**config.mk**
```make
export PLATFORM = ihp-sg13g2
export DESIGN_NAME = gray_mod_counter
export DESIGN_NICKNAME = d
export VERILOG_FILES = /design/src/rtl/pcs_gray_pkg.sv /design/src/rtl/gray_mod_rx.sv /design/src/rtl/gray_mod_counter.sv
export SDC_FILE = /design/constraint.sdc
export NUM_CORES = 1
export LEC_CHECK = 0
export ABC_AREA = 0
export ABC_CLOCK_PERIOD_IN_PS = 1850
export BUFFER_PORTS_ARGS = -buffer_cell sg13g2_buf_2
export CORE_ASPECT_RATIO = 1.25
export CORE_MARGIN = 30
export CORE_UTILIZATION = 23
export DETAILED_ROUTE_END_ITERATION = 16
export PLACE_DENSITY = 0.4
export SLEW_MARGIN = 20
export SYNTH_ARGS = -nofsm -noshare
export SYNTH_HDL_FRONTEND = slang
export SYNTH_SLANG_ARGS = --single-unit
```
**constraint.sdc**
```tcl
create_clock -name clk -period 1.85 [get_ports clk]
set_clock_uncertainty 0.05 [all_clocks]
set_input_delay 0.185 -clock clk [delete_from_list [all_inputs] [get_ports clk]]
set_output_delay 0.185 -clock clk [all_outputs]
set_load 0.005 [all_outputs]
```
**src/rtl/pcs_gray_pkg.sv**
```systemverilog
// Shared helpers for modulo-N Gray pointers: code mapping, decode search and parameter limits.
// Imported by the pointer counters and their far-domain receivers.
package pcs_gray_pkg;

  localparam int unsigned ModMin        = 2;
  localparam int unsigned ModMax        = 256;
  localparam int unsigned SyncStagesMin = 2;
  localparam int unsigned SyncStagesMax = 4;
  localparam int unsigned CodeWMax      = 8;

  typedef struct packed {
    logic                valid;
    logic [CodeWMax-1:0] bin;
  } dec_t;

  function automatic bit mod_ok(input int unsigned mod);
    return (mod >= ModMin) && (mod <= ModMax) && (mod % 2 == 0);
  endfunction

  function automatic bit sync_ok(input int unsigned stages);
    return (stages >= SyncStagesMin) && (stages <= SyncStagesMax);
  endfunction

  // Upper half is shifted to the top of the 2^w code space so the wrap flips one bit.
  function automatic logic [CodeWMax-1:0] enc(input int unsigned i, input int unsigned mod,
                                             input int unsigned w);
    int unsigned x;
    x = (i < mod / 2) ? i : i + (32'd1 << w) - mod;
    return CodeWMax'(x ^ (x >> 1));
  endfunction

  function automatic dec_t dec(input logic [CodeWMax-1:0] code, input int unsigned mod,
                               input int unsigned w);
    dec_t r;
    r = '0;
    for (int unsigned i = 0; i < ModMax; i++) begin
      if ((i < mod) && !r.valid && (enc(i, mod, w) == code)) begin
        r.valid = 1'b1;
        r.bin   = CodeWMax'(i);
      end
    end
    return r;
  endfunction

endpackage

```
**src/rtl/gray_mod_rx.sv**
```systemverilog
// Far-domain receiver for a modulo-N Gray pointer: synchroniser, registered decode and
// sticky checker for illegal codes or jumps of more than one step.
module gray_mod_rx
  import pcs_gray_pkg::*;
#(
  parameter int unsigned  MOD         = 6,
  parameter int unsigned  SYNC_STAGES = 2,
  localparam int unsigned W           = $clog2(MOD)
) (
  input  logic         clk,
  input  logic         reset,
  input  logic [W-1:0] gray_in,
  input  logic         err_clr,
  output logic [W-1:0] rx_bin,
  output logic         rx_err
);

  localparam logic [W-1:0] BinMax = W'(MOD - 1);

  logic [SYNC_STAGES-1:0][W-1:0] sync_q;
  logic [W-1:0]                  rx_bin_q, rx_bin_d, step_bin;
  logic                          rx_err_q, rx_err_d;
  logic                          err;
  dec_t                          dec_r;

  // rx_bin_q is also the previous-value reference for the step check.
  always_comb begin
    dec_r    = dec(CodeWMax'(sync_q[SYNC_STAGES-1]), MOD, W);
    step_bin = (rx_bin_q == BinMax) ? '0 : rx_bin_q + W'(1);
    err      = !dec_r.valid ||
               ((dec_r.bin != CodeWMax'(rx_bin_q)) && (dec_r.bin != CodeWMax'(step_bin)));
    rx_bin_d = dec_r.valid ? W'(dec_r.bin) : rx_bin_q;
    rx_err_d = err | (rx_err_q & ~err_clr);
  end

  always_ff @(posedge clk or posedge reset) begin
    if (reset) begin
      sync_q   <= '0;
      rx_bin_q <= '0;
      rx_err_q <= 1'b0;
    end else begin
      sync_q   <= {sync_q[SYNC_STAGES-2:0], gray_in};
      rx_bin_q <= rx_bin_d;
      rx_err_q <= rx_err_d;
    end
  end

  assign rx_bin = rx_bin_q;
  assign rx_err = rx_err_q;

endmodule

```
**src/rtl/gray_mod_counter.sv**
```systemverilog
// Modulo-N cyclic Gray counter with registered, glitch-free code output, plus the
// matching receive-side synchroniser/decoder/checker.
module gray_mod_counter
  import pcs_gray_pkg::*;
#(
  parameter int unsigned  MOD         = 6,
  parameter int unsigned  SYNC_STAGES = 2,
  localparam int unsigned W           = $clog2(MOD)
) (
  input  logic         clk,
  input  logic         reset,
  input  logic         inc,
  input  logic         clr,
  output logic [W-1:0] bin_out,
  output logic [W-1:0] gray_out,
  output logic         wrap,
  input  logic [W-1:0] gray_in,
  output logic [W-1:0] rx_bin,
  output logic         rx_err,
  input  logic         err_clr
);

  if (!mod_ok(MOD)) begin : g_bad_mod
    $error("gray_mod_counter: MOD must be even and within 2..256");
  end
  if (!sync_ok(SYNC_STAGES)) begin : g_bad_sync
    $error("gray_mod_counter: SYNC_STAGES must be within 2..4");
  end

  localparam logic [W-1:0] BinMax = W'(MOD - 1);

  logic [W-1:0] bin_q, bin_d, gray_q, gray_d;
  logic         wrap_q, wrap_d;

  always_comb begin
    bin_d  = bin_q;
    wrap_d = 1'b0;
    if (clr) begin
      bin_d = '0;
    end else if (inc) begin
      if (bin_q == BinMax) begin
        bin_d  = '0;
        wrap_d = 1'b1;
      end else begin
        bin_d = bin_q + W'(1);
      end
    end
    gray_d = W'(enc(32'(bin_d), MOD, W));
  end

  always_ff @(posedge clk or posedge reset) begin
    if (reset) begin
      bin_q  <= '0;
      gray_q <= '0;
      wrap_q <= 1'b0;
    end else begin
      bin_q  <= bin_d;
      gray_q <= gray_d;
      wrap_q <= wrap_d;
    end
  end

  assign bin_out  = bin_q;
  assign gray_out = gray_q;
  assign wrap     = wrap_q;

  gray_mod_rx #(
    .MOD         (MOD),
    .SYNC_STAGES (SYNC_STAGES)
  ) u_rx (
    .clk     (clk),
    .reset   (reset),
    .gray_in (gray_in),
    .err_clr (err_clr),
    .rx_bin  (rx_bin),
    .rx_err  (rx_err)
  );

`ifdef PCS_SIM
  // clr is a deliberate jump back to zero and may flip several bits.
  gray_one_bit_step: assert property (@(posedge clk) disable iff (reset)
    !$past(clr) |-> ($countones(gray_q ^ $past(gray_q)) <= 1));
`endif

endmodule

```
Yosys cells after proc, flatten, opt, wreduce, memory -nomap -nowiden:

Index checks and enable logic that the tools add are counted.

* output and inout bits: 11
* flip-flop bits (word level): 17
* logic and storage cells: 53

* bitwise operators: 4
* reduce and logical (&&, ||, !) cells: 14
* eq/ne operators: 9
* add/sub/neg operators: 4
* order comparisons: 1
* multiplexer cells: 14

Operator list (count)
* 9-bit 2-to-1 mux: 6
* 8-bit by 3-bit != test with 1-bit output: 2
* 3-bit 2-to-1 mux: 4
* 3-bit equality test, first input constant: 3
* 3-bit by 1-bit adder with 3-bit output, second input constant: 2
* 3-bit equality test, second input constant: 2
* 1-bit logical AND: 6
* 1-bit logical NOT: 6
* 3-bit by 4-bit adder with 4-bit output, second input constant: 1
* 4-bit 2-to-1 mux: 1
* 4-bit by 3-bit subtractor with 4-bit output, second input constant: 1
* 1-bit by 3-bit equality test with 1-bit output, first input constant: 1
* 2-bit by 3-bit equality test with 1-bit output, first input constant: 1
* 3-bit logical NOT: 1
* 3-bit by 2-bit less-than comparator with 1-bit output, second input constant: 1
* 1-bit 2-to-1 mux: 3
* 3-bit bitwise XOR: 1
* 1-bit AND: 1
* 1-bit logical OR: 1
* 1-bit NOT: 1
* 1-bit OR: 1

Logic depth before layout (Yosys ltp):

Gate-level depths: netlist of run 1.

* depth after elaboration: 21
* depth in mapped cells: 5

By module:

From an unflattened synthesis of run 1, not the netlist that was laid out.

* cells, all modules: 74
* area, all modules: 1424.3 µm²

By module, submodules not included
* gray_mod_rx: seq. area each 489.9 µm², area each 818.3 µm², times used 1, cells each 43
* gray_mod_counter: seq. area each 342.9 µm², area each 606.0 µm², times used 1, cells each 31

Worst setup path after synthesis of run 1:

Ideal clock, no wire load.

* kind: register to register
* start point: register u_rx.sync_q[4] (netlist name)
* end point: register u_rx.rx_err_q, in the netlist u_rx.rx_err
* stages on the path, launching flop included: 6
* buffers on the path: 1
* data required time: 1681 ps
* arrival: 597 ps
* setup time: 119 ps
* slack: 1084 ps
* cell sequence: dfrbpq_1 -> buf_8 -> nand2b_1 -> o21ai_1 -> a221oi_1 -> a21o_1

* longest elaborated chain between the ends: 21

Ends and longest elaborated chain
* from (decl): line gray_mod_rx.sv:20 `logic [SYNC_STAGES-1:0][W-1:0] sync_q;`
* from (signal assigned): line gray_mod_rx.sv:42 `sync_q <= {sync_q[SYNC_STAGES-2:0], gray_in};`
* 3-bit logical NOT: line pcs_gray_pkg.sv:37 `if ((i < mod) && !r.valid && (enc(i, mod, w) == code)) begin`
* 9-bit 2-to-1 mux: line pcs_gray_pkg.sv:37
* 1-bit logical NOT: line pcs_gray_pkg.sv:37
* 1-bit logical AND: line pcs_gray_pkg.sv:37
* 9-bit 2-to-1 mux: line pcs_gray_pkg.sv:37
* 1-bit logical NOT: line pcs_gray_pkg.sv:37
* 1-bit logical AND: line pcs_gray_pkg.sv:37
* 9-bit 2-to-1 mux: line pcs_gray_pkg.sv:37
* (+6 left out)
* 1-bit logical NOT: line pcs_gray_pkg.sv:37
* 1-bit logical AND: line pcs_gray_pkg.sv:37
* 9-bit 2-to-1 mux (*): line pcs_gray_pkg.sv:37
* 8-bit by 3-bit != test with 1-bit output: line gray_mod_rx.sv:31 `((dec_r.bin != CodeWMax'(rx_bin_q)) && (dec_r.bin != CodeWMax'(step_bin)));`
* 1-bit logical AND: line gray_mod_rx.sv:31
* 1-bit logical OR (*): line gray_mod_rx.sv:30 `err = !dec_r.valid ||`
* 1-bit OR (*): line gray_mod_rx.sv:33 `rx_err_d = err | (rx_err_q & ~err_clr);`
* named net u_rx.rx_err_d: line gray_mod_rx.sv:22 `logic rx_err_q, rx_err_d;`
* to (signal assigned): line gray_mod_rx.sv:44 `rx_err_q <= rx_err_d;`
* to (decl): line gray_mod_rx.sv:22

Mark *: on every way through the listed nets, which the timed path passes. The rest lies on a longest branch.
A chain may end at the register's enable or synchronous reset.

Worst setup path in the final report of run 1:

* start point: register u_rx.sync_q[3] (netlist name)
* end point: register u_rx.rx_err_q, in the netlist u_rx.rx_err

Same word-level chain as after synthesis.

==> results.env, run 1 <==
OUTCOME='finished clean'
FINAL_MAX_SLEW_VIOL_COUNT=0
UTIL_AFTER_LAYOUT_PCT=27.2
TIMING.MAX_SLEW.REL_SLACK_PCT=91.1
POWER.DENSITY_CELL_AREA_nW_PER_UM2=477
WORSTHOLDPATHCELLS=1
POST_LAYOUT_NONFILLER_INSTANCES=105
WORST_R2R_PATH_DEPTH=5
LAYOUT.CELLS.MOST_COMMON='buf_2'
CTS.REPORTEDPATHS.CLKPINSLEW_NS=0.04
FP.DIEH_UM=147
NETLIST_INSTANCES=76
ANTENNA-DIODE-COUNT=0
GLOBAL_ROUTE_WIRE_LENGTH_BEFORE_REPAIR_MM=3.87
NUMBER_OF_HOLD_BUFFERS_ADDED_AFTER_CTS=0
POST_CTS_RESIZE_COUNT=0
SETUP.WORST_PATH.START_CLASS='register'
NETLIST.AREA_LEADER.SHARE_PCT=59.2
BOUNDARYPINS=19
FLOORPLAN.CORE_AREA_UM2=6050
SYNTHESIS.NETS=84
WIDTH_OF_THE_DIE_UM=130
ROUTE.LAYER.METAL2.WL_MM=1.36
WORST_EP_ARRIVAL_TIME_NS=0.95
WIRE_LENGTH_ON_METAL4_UM=0
POWER.STATIC_LEAKAGE_nW=278
SWITCHING_POWER_mW=0.133
P_CLK_SHARE_PCT=24.2
DRV_FANOUT=0
CRIT_PATH_TOP_DELAY_CELL='dfrbpq_1'
DRT-INITIAL-DRC-COUNT=18
SHARE_OF_CELLS_ABOVE_DRIVE_STRENGTH_1_PCT=21.9
FINISH.NET_COUNT=112
WORST_IR_DROP_VDD_V=0.00199
FLOORPLAN.DIE_AREA_UM2=19200
FLOORPLAN.TAPCELLS=0
GR-TOTAL-OVERFLOW=0
HOLDCRITPATHCLASS='in2reg'
DETAILED_ROUTE_WL_MM=2.49
DETAILROUTE.VIA_COUNT=570
GRT_MAX_DEGREE=9
POST-ROUTE-MIN-PERIOD_NS=0.928
ANTENNA_FOUND_INITIAL=0
SYN2LAYOUT_AREA_GROWTH_PCT=17.2
COMB_POWER_SHARE_PCT=8.4
SYNTH.AREA.TOP_CELLS='dfrbpq_1 (59%), o21ai_1 (6.5%), a21oi_1 (4.5%)'
INITIAL_UTILIZATION_PCT=23.2
POSTSYNTHAREAPERCELL_UM2=18.5
CTS_TREE='built'
STARTPOINT_OF_THE_WORST_REGISTER_TO_REGISTER_PATH='u_rx.sync_q[3]$_DFF_PP0_'
TOTAL_STANDARD_CELL_AREA_AFTER_SYNTHESIS_UM2=1410
FINAL_MIN_PERIOD_OVER_CLOCK_PERIOD_PCT=50.2
ROUTEDWLPERCELL_UM=23.7
DP.FINAL_HPWL_MM=2.01
REG2REG_TO='u_rx.rx_err$_DFF_PP0_'
CRIT_TYPE='reg2reg'
TOTALNEGATIVESETUPSLACK_NS=0
ROUTE.DETAILED.VIAS_PER_INST=5.43
WORST_HOLD_SLACK_NS=0.0330
FINALSETUPVIOLATIONS=0
HOLD_WORST_PATH_END='u_rx.sync_q[1]$_DFF_PP0_'
CTS-ROOT-BUF='buf_4'
YOSYSWARNINGCOUNT=1
HOLDCRITSTARTPOINT='gray_in[1]'
TIMING.CRITICAL_PATH.TO_TYPE='register'
WORST_PIN_SLEW_NS=0.222
CTS_INSERTED_BUFFERS=5
GRT_SETUP_UNREPAIRED='false'
CLOCK_TREE.BUFFER_DEPTH=2
CRITPATHMAXFANOUT=8
FINAL_WEIGHTED_CONGESTION_IN_ROUTABILITY_DRIVEN_PLACEMENT=0.508
SYNTH_CELL_TYPES=20
SYNTH.LARGEST_AREA_CELL='dfrbpq_1'
WL_METAL3_MM=1.14
CP_SLOWEST_STAGE_DELAY_NS=0.22
NUM_CLOCK_SINKS=17
BUFFER_PORTS.INSERTED=18
GLOBAL_ROUTE.USAGE.TOTAL_PCT=1.96
SYNTH.YOSYS.SEQ_AREA_SHARE_PCT=59.2
HOLD_VIOL_FINAL=0
CELLINTERNALPOWER_mW=0.652
MAXCLOCKFREQUENCY_MHz=1080
CLOCK_TREE.HTREE_LEVEL_COUNT=2
MAX_CAP_VIOLATIONS=0
WORST_SKEW_PAIR.LATE_LATENCY_NS=0.19
POSTCTSSETUPREPAIRBUFS=0
PLACEMENT_ROW_COUNT=23
SEQ_POWER_SHARE_PCT=67.4
DR.PASS1.ITERS=2
SWITCHING_SHARE_PCT=17.0
CRIT_PATH_CELL_TRACE='buf_1 -> nand3b_1 -> o21ai_1 -> a21oi_1 -> a21o_1'
WORST-R2R-SETUP-SLACK_NS=0.92
ROUTE.ANTENNA.REMAINING_NETS=0
DRCVIOLATIONCOUNT=0
NUMBER_OF_GLOBAL_ROUTE_VIAS_BEFORE_REPAIR=591
YS_FF_LATCH=17
CRITICAL_PATH_REQUIRED_NS=1.87
MOSTFREQUENTLAYOUTCELLS='buf_2 (18), dfrbpq_1 (17), o21ai_1 (10)'
PLACED_CELLS_INCL_TAPS=97
[metal layers]
layer   global-route usage (%)  part of all wire, %  up-vias
Metal5                       0                    0        -
Metal2                    4.96                   54      238
Metal4                       0                    0        0
Metal1                       -                    -      332
Metal3                    3.12                   46        0
[worst max path at each step]
stage	slack (ns)	endpoint	cells after the start	startpoint
after floorplan	1.08	u_rx.rx_err$_DFF_PP0_	5	u_rx.sync_q[4]$_DFF_PP0_
after global placement	0.96	u_rx.rx_err$_DFF_PP0_	5	u_rx.sync_q[3]$_DFF_PP0_
after detailed placement	0.93	u_rx.rx_err$_DFF_PP0_	5	u_rx.sync_q[3]$_DFF_PP0_
after CTS	0.92	u_rx.rx_err$_DFF_PP0_	5	u_rx.sync_q[3]$_DFF_PP0_
after global routing	0.83	u_rx.rx_err$_DFF_PP0_	5	u_rx.sync_q[3]$_DFF_PP0_
final	0.92	u_rx.rx_err$_DFF_PP0_	5	u_rx.sync_q[3]$_DFF_PP0_
[registers in the layout (all words and copies together), names as in the netlist]
name / flops
wrap: 1
u_rx.rx_err: 1
bin_out: 3
u_rx.sync_q: 6
gray_out: 3
u_rx.rx_bin: 3
[kinds of logic (layout without fill, tap and decap cells)]
group                  count (synthesis)  in the layout  synth area share [%]
AO/OA/AOI/OAI                         21             21                  14.6
XOR/XNOR                               3              3                  3.10
buffers and inverters                  7             36                  5.29
flip-flops                            17             17                  59.2
AND/OR/NAND/NOR                       28             28                  17.8
[cells in the mapped netlist]
cell type	number
inv_1	5
o21ai_1	10
xnor2_1	2
a221oi_1	1
nand2b_1	7
nand2_1	4
nor2_1	5
nor4_1	2
a21o_1	2
nor3_1	4
xor2_1	1
dfrbpq_1	17
and3_1	1
nand3b_1	1
a22oi_1	1
and2_1	2
buf_8	2
a21oi_1	7
or2_1	1
nand4_1	1
[layout make-up]
cell class	count	area, µm²
clock inverters	3	16.3
multi-input cells	52	499
fillers	437	4400
flip-flops and latches	17	833
inverters	5	27.2
clock buffers	5	72.6
repair buffers	23	200
[power groups by stage]
stage,combinational [mW],clock [mW],sequential [mW]
after floorplan,0.0408,0,0.533
after global placement,0.0677,0,0.534
after detailed placement,0.0674,0,0.535
after CTS,0.0673,0.196,0.530
after global routing,0.0748,0.210,0.532
final,0.0662,0.190,0.530
[critical path: cells and delay by family, from the launching register on]
kind / cells / cell delay [ns]
DFF: 1 / 0.22
and+or+nand+nor: 1 / 0.11
buffers and inverters: 1 / 0.18
AOI/OAI and AO/OA: 3 / 0.25
[through the flow]
| step | setup slack (ns) | power, mW | area [µm²] |
|---|---|---|---|
| global route | 0.826 | 0.817 | 1650 |
| floorplan | 1.08 | 0.574 | 1410 |
| finish | 0.922 | 0.786 | 1650 |
| global placement | 0.956 | 0.602 | 1560 |
| detailed placement | 0.929 | 0.602 | 1560 |
| CTS | 0.920 | 0.793 | 1650 |
Note: power is estimated with default switching activity, not from simulation.
==> run 2, diff against run 1 <==
- ABC_AREA: 0 -> 1
- ABC_CLOCK_PERIOD_IN_PS: 1850 -> 800
- PLACE_DENSITY: 0.4 -> 0.42
- clock period: 1.85 -> 0.8 ns (I/O delays scaled with it)
==> run 2 against run 1 <==
The flow now finishes with violations (negative setup slack). Sequential share of layout area decreased by 3.4 points. Register-to-register slack got worse by 0.94 ns. Cell area increased by 7.7%. Via count decreased by 2.8%. Largest power group unchanged. Highest routed layer is now Metal4.
==> results.env, run 2 <==
OUTCOME='complete, but fails checks'
VIOLATIONS='negative setup slack'
BOUNDARYPINS=19  # unchanged
DETAILED_ROUTE_WL_MM=2.43  # -2.4%
SMALLEST_SETUP_SLACK_AFTER_LAYOUT_NS=-0.0139  # -0.936 ns
ROUTEDWLPERCELL_UM=20.1  # -15%
DRV_FANOUT=0  # unchanged
REGISTER_RANKED_FIRST_BY_FLIP_FLOP_COUNT='u_rx.sync_q'
FP.DIEH_UM=144  # -2.5%
HOLDCRITPATHCLASS='in2reg'
WORST_R2R_PATH_DEPTH=8  # +3
CTS-ROOT-BUF='buf_4'
LAYOUT.CELL_AREA.NON_FILLER_UM2=1770  # +7.7%
SYNTH.MOST_COMMON_CELL='dfrbpq_1'
PLACED_CELLS_INCL_TAPS=106  # +9.3%
WIRE_LENGTH_ON_METAL4_UM=12  # +12 µm
NETLIST.AREA_LEADER.SHARE_PCT=64.6  # +5.4 points
SYNTHESIS.NETS=79  # -6.0%
MOSTFREQUENTLAYOUTCELLS='buf_1 (20), buf_2 (19), dfrbpq_1 (15)'
FLOORPLAN.CORE_AREA_UM2=5510  # -9.0%
FLOORPLAN.DIE_AREA_UM2=18200  # -4.8%
SYN2LAYOUT_AREA_GROWTH_PCT=37.7
ANTENNA_FOUND_INITIAL=0  # unchanged
CRIT_PATH_CELL_TRACE='nand2_2 -> buf_1 -> inv_2 -> a21oi_2 -> nor2_2 -> nand2_1 -> nand2b_1 -> nand2_1'
GRT_SETUP_UNREPAIRED='true'
DRCVIOLATIONCOUNT=0  # unchanged
CLOCK_TREE.BUFFER_DEPTH=2  # unchanged
ANTENNA-DIODE-COUNT=0  # unchanged
CRITPATHMAXFANOUT=4  # -4
MAXCLOCKFREQUENCY_MHz=1230  # +14%
SHARE_OF_CELLS_ABOVE_DRIVE_STRENGTH_1_PCT=31.4  # +9.5 points
YOSYSWARNINGCOUNT=1  # unchanged
DRT-INITIAL-DRC-COUNT=24  # +6
SYNTH.AREA.TOP_CELLS='dfrbpq_1 (65%), nand2_1 (7.3%), inv_1 (5.1%)'
BUFFER_PORTS.INSERTED=18  # unchanged
CRIT_TYPE='reg2reg'
SYNTH.LARGEST_AREA_CELL='dfrbpq_1'
POSTSYNTHAREAPERCELL_UM2=18.1  # -1.9%
FINISH.NET_COUNT=128  # +14%
CRITICAL_PATH_REQUIRED_NS=0.82  # -1.05 ns
SYNTH_CELL_TYPES=17  # -15%
FLOORPLAN.TAPCELLS=0  # unchanged
PLACEMENT_ROW_COUNT=22  # -4.3%
CRIT_PATH_TOP_DELAY_CELL='dfrbpq_2'
SYNTH_FF_TYPE='dfrbpq_1'
FILLERINSTANCES=379  # -13%
WORST-R2R-SETUP-SLACK_NS=-0.01  # -0.94 ns
GLOBAL_ROUTE.USAGE.TOTAL_PCT=1.97  # +0.011 points
INITIAL_UTILIZATION_PCT=23.4  # +0.15 points
NETLIST_INSTANCES=71  # -6.6%
STARTPOINT_OF_THE_WORST_REGISTER_TO_REGISTER_PATH='bin_out[0]$_DFF_PP0_'
SYNTH.YOSYS.SEQ_AREA_SHARE_PCT=64.6  # +5.4 points
DR.PASS1.ITERS=4  # +2
CLOCK_TREE.HTREE_LEVEL_COUNT=2  # unchanged
YS_FF_LATCH=17  # unchanged
HOLD_VIOL_FINAL=0  # unchanged
CTS.REPORTEDPATHS.CLKPINSLEW_NS=0.04  # about the same
POWER.STATIC_LEAKAGE_nW=240  # -14%
ROUTE.LAYER.METAL2.WL_MM=1.36  # +0.37%
TIMING.CRITICAL_PATH.TO_TYPE='register'
WORST_IR_DROP_VDD_V=0.00372  # +87%
DP.FINAL_HPWL_MM=1.95  # -3.2%
FINAL_WEIGHTED_CONGESTION_IN_ROUTABILITY_DRIVEN_PLACEMENT=0.498  # -2.1%
WORST_PIN_SLEW_NS=0.137  # -0.0852 ns
FINALSETUPVIOLATIONS=1  # +1
DETAILROUTE.VIA_COUNT=554  # -2.8%
ROUTE.ANTENNA.REMAINING_NETS=0  # unchanged
CP_CAPTURE_POINT='gray_out[0]$_DFF_PP0_'
WORST_EP_ARRIVAL_TIME_NS=0.83  # -0.12 ns
GR-TOTAL-OVERFLOW=0  # unchanged
GLOBAL_ROUTE_WIRE_LENGTH_BEFORE_REPAIR_MM=3.58  # -7.4%
WORSTSETUPSTARTPOINT='bin_out[0]$_DFF_PP0_'
CP_SLOWEST_STAGE_DELAY_NS=0.19  # -0.03 ns
CTS_TREE='built'
REG2REG_TO='gray_out[0]$_DFF_PP0_'
SETUP.WORST_PATH.START_CLASS='register'
WORST_SKEW_PAIR.LATE_LATENCY_NS=0.18  # about the same
CRITICAL-PATH-TOP-CELL-BY-COUNT='nand2_1'
NUMBER_OF_GLOBAL_ROUTE_VIAS_BEFORE_REPAIR=578  # -2.2%
GRT_MAX_DEGREE=7  # -2
LARGEST_REG_FLOPS=6  # unchanged
LAYOUT.CELLS.MOST_COMMON='buf_1'
POWER.DENSITY_CELL_AREA_nW_PER_UM2=1090  # +130%
CTS_INSERTED_BUFFERS=5  # unchanged
TIMING.MAX_SLEW.REL_SLACK_PCT=94.5  # +3.4 points
MAX_CAP_VIOLATIONS=0  # unchanged
WL_METAL3_MM=1.06  # -7.0%
FINAL_MAX_SLEW_VIOL_COUNT=0  # unchanged
POST_LAYOUT_NONFILLER_INSTANCES=121  # +15%
HOLDCRITSTARTPOINT='clr'
FINAL_MIN_PERIOD_OVER_CLOCK_PERIOD_PCT=102  # +52 points
MOST_USED_STANDARD_CELLS_IN_THE_SYNTHESIZED_NETLIST='dfrbpq_1 (17), nand2_1 (13), inv_1 (12)'
WIDTH_OF_THE_DIE_UM=127  # -2.3%
POST-ROUTE-MIN-PERIOD_NS=0.814  # -0.114 ns
NUM_CLOCK_SINKS=17  # unchanged
ROUTE.DETAILED.VIAS_PER_INST=4.58  # -16%
PLACED_STANDARD_CELL_AREA_UM2=1580  # +1.3%
TOTAL_STANDARD_CELL_AREA_AFTER_SYNTHESIS_UM2=1290  # -8.4%
==> run 2: through the flow <==
step	power [mW]	TNS, ns	hold slack (ns)	worst slack (ns)	utilization [%]
3_3_place_gp	1.48	-0.0635	0.123	-0.0614	28.7
3_5_place_dp	1.48	-0.0618	0.121	-0.0593	28.7
6_report	1.93	-0.0139	0.0724	-0.0139	32.2
4_1_cts	1.95	-0.00606	0.0638	-0.00606	31.8
2_1_floorplan	1.36	0	0.0622	0.0104	-
5_1_grt	2.01	-0.149	0.0765	-0.0603	32.2
==> run 2: routing by layer <==
metal   global-route usage (%)  up-vias  part of all wire [%]
Metal3                    3.14        6                    43
Metal1                       -      335                     -
Metal4                       0        0                  0.49
Metal2                    4.97      213                    56
Metal5                       0        -                     0
==> run 2: logic make-up after synthesis <==
| family | after synthesis | synth area share, % |
|---|---|---|
| flip-flops | 17 | 64.6 |
| AND/OR/NAND/NOR | 28 | 18.2 |
| buffers and inverters | 13 | 5.63 |
| AO/OA/AOI/OAI | 9 | 7.04 |
| XOR/XNOR | 4 | 4.51 |
==> run 2: repair_timing <==
action                                  in CTS  in global routing
setup buffers                                2                  2
pin swaps                                    3                  3
gates resized for setup                      6                  3
endpoints found under the setup margin       3                  4
hold buffers                                 3                  0
hold endpoints to repair                     3                  0
==> run 2: worst max-delay path, delay by kind of cell (launching register included) <==
kind | cells | cell delay [ns]
DFF | 1 | 0.19
AOI/OAI and AO/OA | 1 | 0.05
and+or+nand+nor | 5 | 0.30
buffers and inverters | 2 | 0.11
==> run 2: how the worst min path moves through the flow <==
stage / to / slack (ns) / depth (start not counted)
after floorplan: u_rx.sync_q[0]$_DFF_PP0_ / 0.06 / 0
after global placement: u_rx.sync_q[1]$_DFF_PP0_ / 0.12 / 1
after detailed placement: u_rx.sync_q[1]$_DFF_PP0_ / 0.12 / 1
after CTS: wrap$_DFF_PP0_ / 0.06 / 4
after global routing: wrap$_DFF_PP0_ / 0.08 / 4
final: wrap$_DFF_PP0_ / 0.07 / 4
==> run 2: report_power, final <==
part	internal (mW)	switching [mW]
combinational	0.125	0.118
clock	0.240	0.194
sequential	1.23	0.0214
total	1.59	0.333
==> run 2: area by class of cell <==
type	count	area [µm²]	share of cell area [%]
Timing Repair Buffer	42	367	20.7
Clock inverter	3	16.3	0.920
Multi-Input combinational cell	41	401	22.6
Inverter	13	81.6	4.60
Clock buffer	5	72.6	4.09
Sequential cell	17	836	47.1
==> run 3, diff against run 2 <==
- SYNTH_HIERARCHICAL: default -> 1
==> run 3 against run 2 <==
The run still ends with negative setup slack unresolved. Die area rose by 2.5%. Clock power rose by 3%. First-iteration DRC count did not move. Largest power group unchanged. Cell area fell by 0.51%. Register-to-register slack got worse by 0.03 ns. Critical endpoint unchanged.
==> results.env, run 3 <==
SYNTH_CELL_TYPES=18  # +1
TOTALNEGATIVESETUPSLACK_NS=-0.0463  # -0.0324 ns
GLOBAL_ROUTE.USAGE.METAL4_PCT=0  # unchanged
MOSTFREQUENTLAYOUTCELLS='buf_2 (18), dfrbpq_1 (14), inv_1 (13)'
ROUTE.DETAILED.VIAS_PER_INST=4.94  # +7.9%
CRIT_TYPE='reg2reg'
CTS-ROOT-BUF='buf_4'
DRT-INITIAL-DRC-COUNT=24  # unchanged
LAYOUT.CELLS.MOST_COMMON='buf_2'
CRITPATHMAXFANOUT=5  # +1
ANTENNA-DIODE-COUNT=0  # unchanged
SWITCHING_POWER_mW=0.321  # -3.5%
GRTUSAGEMETAL2_PCT=5.02  # +0.047 points
GRT_SETUP_UNREPAIRED='true'
SMALLEST_SETUP_SLACK_AFTER_LAYOUT_NS=-0.0463  # -0.0324 ns
LAYOUT.CELL_AREA.NON_FILLER_UM2=1770  # -0.51%
DRCVIOLATIONCOUNT=0  # unchanged
POSTSYNTHAREAPERCELL_UM2=17.3  # -4.9%
SYNTH.LARGEST_AREA_CELL='dfrbpq_1'
SYNTH.AREA.TOP_CELLS='dfrbpq_1 (62%), nand2_1 (7.0%), nand3_1 (6.1%)'
MAXCLOCKFREQUENCY_MHz=1180  # -3.8%
FINAL_WEIGHTED_CONGESTION_IN_ROUTABILITY_DRIVEN_PLACEMENT=0.490  # -1.6%
DP.FINAL_HPWL_MM=2.00  # +2.7%
SYNTH.MOST_COMMON_CELL='dfrbpq_1'
WORST_PIN_SLEW_NS=0.205  # +0.0681 ns
FILLERINSTANCES=394  # +4.0%
POWER.STATIC_LEAKAGE_nW=250  # +4.3%
SYNTH.YOSYS.SEQ_AREA_SHARE_PCT=61.9  # -2.8 points
GLOBAL_ROUTE_WIRE_LENGTH_BEFORE_REPAIR_MM=3.86  # +7.9%
CTS_INSERTED_BUFFERS=5  # unchanged
SETUP.WORST_PATH.START_CLASS='register'
YOSYSWARNINGCOUNT=4  # +3
HOLDCRITPATHCLASS='in2reg'
SWITCHING_SHARE_PCT=17.3  # about the same
CRITICAL_PATH_REQUIRED_NS=0.81  # about the same
YS_FF_LATCH=17  # unchanged
LARGEST_REG_FLOPS=6  # unchanged
NETLIST.AREA_LEADER.SHARE_PCT=61.9  # -2.8 points
TOTAL_STANDARD_CELL_AREA_AFTER_SYNTHESIS_UM2=1350  # +4.5%
TIMING.MAX_SLEW.REL_SLACK_PCT=91.8  # -2.7 points
SHARE_OF_CELLS_ABOVE_DRIVE_STRENGTH_1_PCT=34.2  # +2.8 points
FINAL_MAX_SLEW_VIOL_COUNT=0  # unchanged
PLACED_STANDARD_CELL_AREA_UM2=1550  # -1.5%
OUTCOME='complete, but fails checks'
FLOORPLAN.DIE_AREA_UM2=18700  # +2.5%
SYNTHESIS.NETS=86  # +8.9%
DR.PASS1.ITERS=4  # unchanged
FINALSETUPVIOLATIONS=1  # unchanged
VIOLATIONS='negative setup slack'
DETAILROUTE.VIA_COUNT=578  # +4.3%
CTS.REPORTEDPATHS.CLKPINSLEW_NS=0.04  # about the same
NUMBER_OF_GLOBAL_ROUTE_VIAS_BEFORE_REPAIR=587  # +1.6%
DRV_FANOUT=0  # unchanged
POST-ROUTE-MIN-PERIOD_NS=0.846  # +0.0324 ns
WORSTSETUPSTARTPOINT='bin_out[0]$_DFF_PP0_'
GLOBAL_ROUTE.USAGE.TOTAL_PCT=2.01  # +0.041 points
WORST_IR_DROP_VDD_V=0.0104  # +180%
FINISH.NET_COUNT=124  # -3.1%
SEQ_POWER_SHARE_PCT=65.9  # +1.0 points
NETLIST_INSTANCES=78  # +9.9%
FLOORPLAN.TAPCELLS=0  # unchanged
WORST_EP_ARRIVAL_TIME_NS=0.86  # +0.03 ns
CTS_TREE='built'
HOLD_VIOL_FINAL=0  # unchanged
STARTPOINT_OF_THE_WORST_REGISTER_TO_REGISTER_PATH='bin_out[0]$_DFF_PP0_'
CLOCK_TREE.BUFFER_DEPTH=2  # unchanged
ROUTE.ANTENNA.REMAINING_NETS=0  # unchanged
ROUTEDWLPERCELL_UM=22.1  # +10%
NUM_CLOCK_SINKS=17  # unchanged
PLACEMENT_ROW_COUNT=22  # unchanged
MOST_USED_STANDARD_CELLS_IN_THE_SYNTHESIZED_NETLIST='dfrbpq_1 (17), nand2_1 (13), inv_1 (12)'
SYN2LAYOUT_AREA_GROWTH_PCT=31.1
HOLDCRITSTARTPOINT='inc'
ANTENNA_FOUND_INITIAL=0  # unchanged
GR-TOTAL-OVERFLOW=0  # unchanged
WIDTH_OF_THE_DIE_UM=128  # +1.2%
CELLINTERNALPOWER_mW=1.54  # -3.4%
FP.DIEH_UM=146  # +1.3%
CLOCK_TREE.HTREE_LEVEL_COUNT=2  # unchanged
GRT_MAX_DEGREE=8  # +1
INITIAL_UTILIZATION_PCT=23.8  # +0.37 points
BUFFER_PORTS.INSERTED=18  # unchanged
GRT.METAL3_USAGE_PCT=3.20  # +0.058 points
POWER.DENSITY_CELL_AREA_nW_PER_UM2=1050  # -2.9%
REGISTER_RANKED_FIRST_BY_FLIP_FLOP_COUNT='u_rx/sync_q'
SYNTH_FF_TYPE='dfrbpq_1'
WORST_SKEW_PAIR.LATE_LATENCY_NS=0.18  # about the same
P_CLK_SHARE_PCT=24.1  # +1.6 points
MAX_CAP_VIOLATIONS=0  # unchanged
FLOORPLAN.CORE_AREA_UM2=5670  # +2.9%
TIMING.CRITICAL_PATH.TO_TYPE='register'
DETAILED_ROUTE_WL_MM=2.59  # +6.5%
BUSIEST_LAYER='Metal2'
COMB_POWER_SHARE_PCT=10.0  # -2.6 points
FINAL_MIN_PERIOD_OVER_CLOCK_PERIOD_PCT=106  # +4.1 points
BOUNDARYPINS=19  # unchanged
[run 3: final cells by class]
cell class | instances | area (µm²) | area share [%]
Sequential cell | 17 | 838 | 47.5
Multi-Input combinational cell | 46 | 430 | 24.4
Timing Repair Buffer | 31 | 310 | 17.6
Inverter | 15 | 98.0 | 5.55
Clock buffer | 5 | 72.6 | 4.11
Clock inverter | 3 | 16.3 | 0.925
[run 3: metrics by stage]
stage               hold WS, ns  utilization, %  worst slack [ns]  power [mW]  cells
floorplan                0.0622               -            0.0247        1.32     78
global placement          0.123            27.4          -0.00954        1.40    100
detailed placement        0.123            27.4           -0.0394        1.40    100
CTS                      0.0480            30.3          -0.00691        1.88    112
global route             0.0552            31.1            -0.117        1.95    117
finish                   0.0546            31.1           -0.0463        1.86    117
[run 3: routing by layer]
| layer | wire length (µm) | part of all wire (%) |
|---|---|---|
| Metal2 | 1510 | 58 |
| Metal3 | 1030 | 40 |
| Metal4 | 57 | 2.2 |
| Metal5 | 0 | 0 |
[run 3: final timing paths]
kind | to | slack [ns] | depth (start not counted)
max | gray_out[0]$_DFF_PP0_ | -0.05 | 7
min | wrap$_DFF_PP0_ | 0.05 | 3
max reg2reg | gray_out[0]$_DFF_PP0_ | -0.05 | 7
min reg2reg | u_rx/sync_q[3]$_DFF_PP0_ | 0.14 | 0
max in group asynchronous | u_rx/rx_bin[0]$_DFFE_PP0P_ | 0.39 | 3
min in group asynchronous | u_rx/sync_q[5]$_DFF_PP0_ | 0.19 | 2
[run 3: power groups by stage]
| stage | Clock (mW) | Sequential [mW] | Combinational [mW] |
|---|---|---|---|
| 2_1_floorplan | 0 | 1.23 | 0.0879 |
| 3_3_place_gp | 0 | 1.23 | 0.170 |
| 3_5_place_dp | 0 | 1.23 | 0.169 |
| 4_1_cts | 0.468 | 1.22 | 0.183 |
| 5_1_grt | 0.505 | 1.23 | 0.210 |
| 6_report | 0.449 | 1.23 | 0.187 |
[run 3: worst max-delay path: stages, from the launching register on]
cell and delay (ns):
dfrbpq_2 0.22, nand2_2 0.07, nor2_1 0.09, nor2_1 0.06
nand2_2 0.06, nand2_1 0.07, nand2_1 0.04, nand3_1 0.06
[run 3: kinds of logic after synthesis]
| logic type | count (synthesis) | synth area share, % |
|---|---|---|
| buf+inv | 15 | 6.74 |
| compound gates | 6 | 4.31 |
| xor+xnor | 3 | 3.23 |
| simple gates | 37 | 23.9 |
| flops | 17 | 61.9 |
[run 3: timing repair]
item,4_1_cts,5_1_grt
pin swaps,0,4
resized for setup,3,5
hold buffers,4,0
setup endpoints to repair,3,5
hold endpoints to repair,4,0
setup buffers,0,5
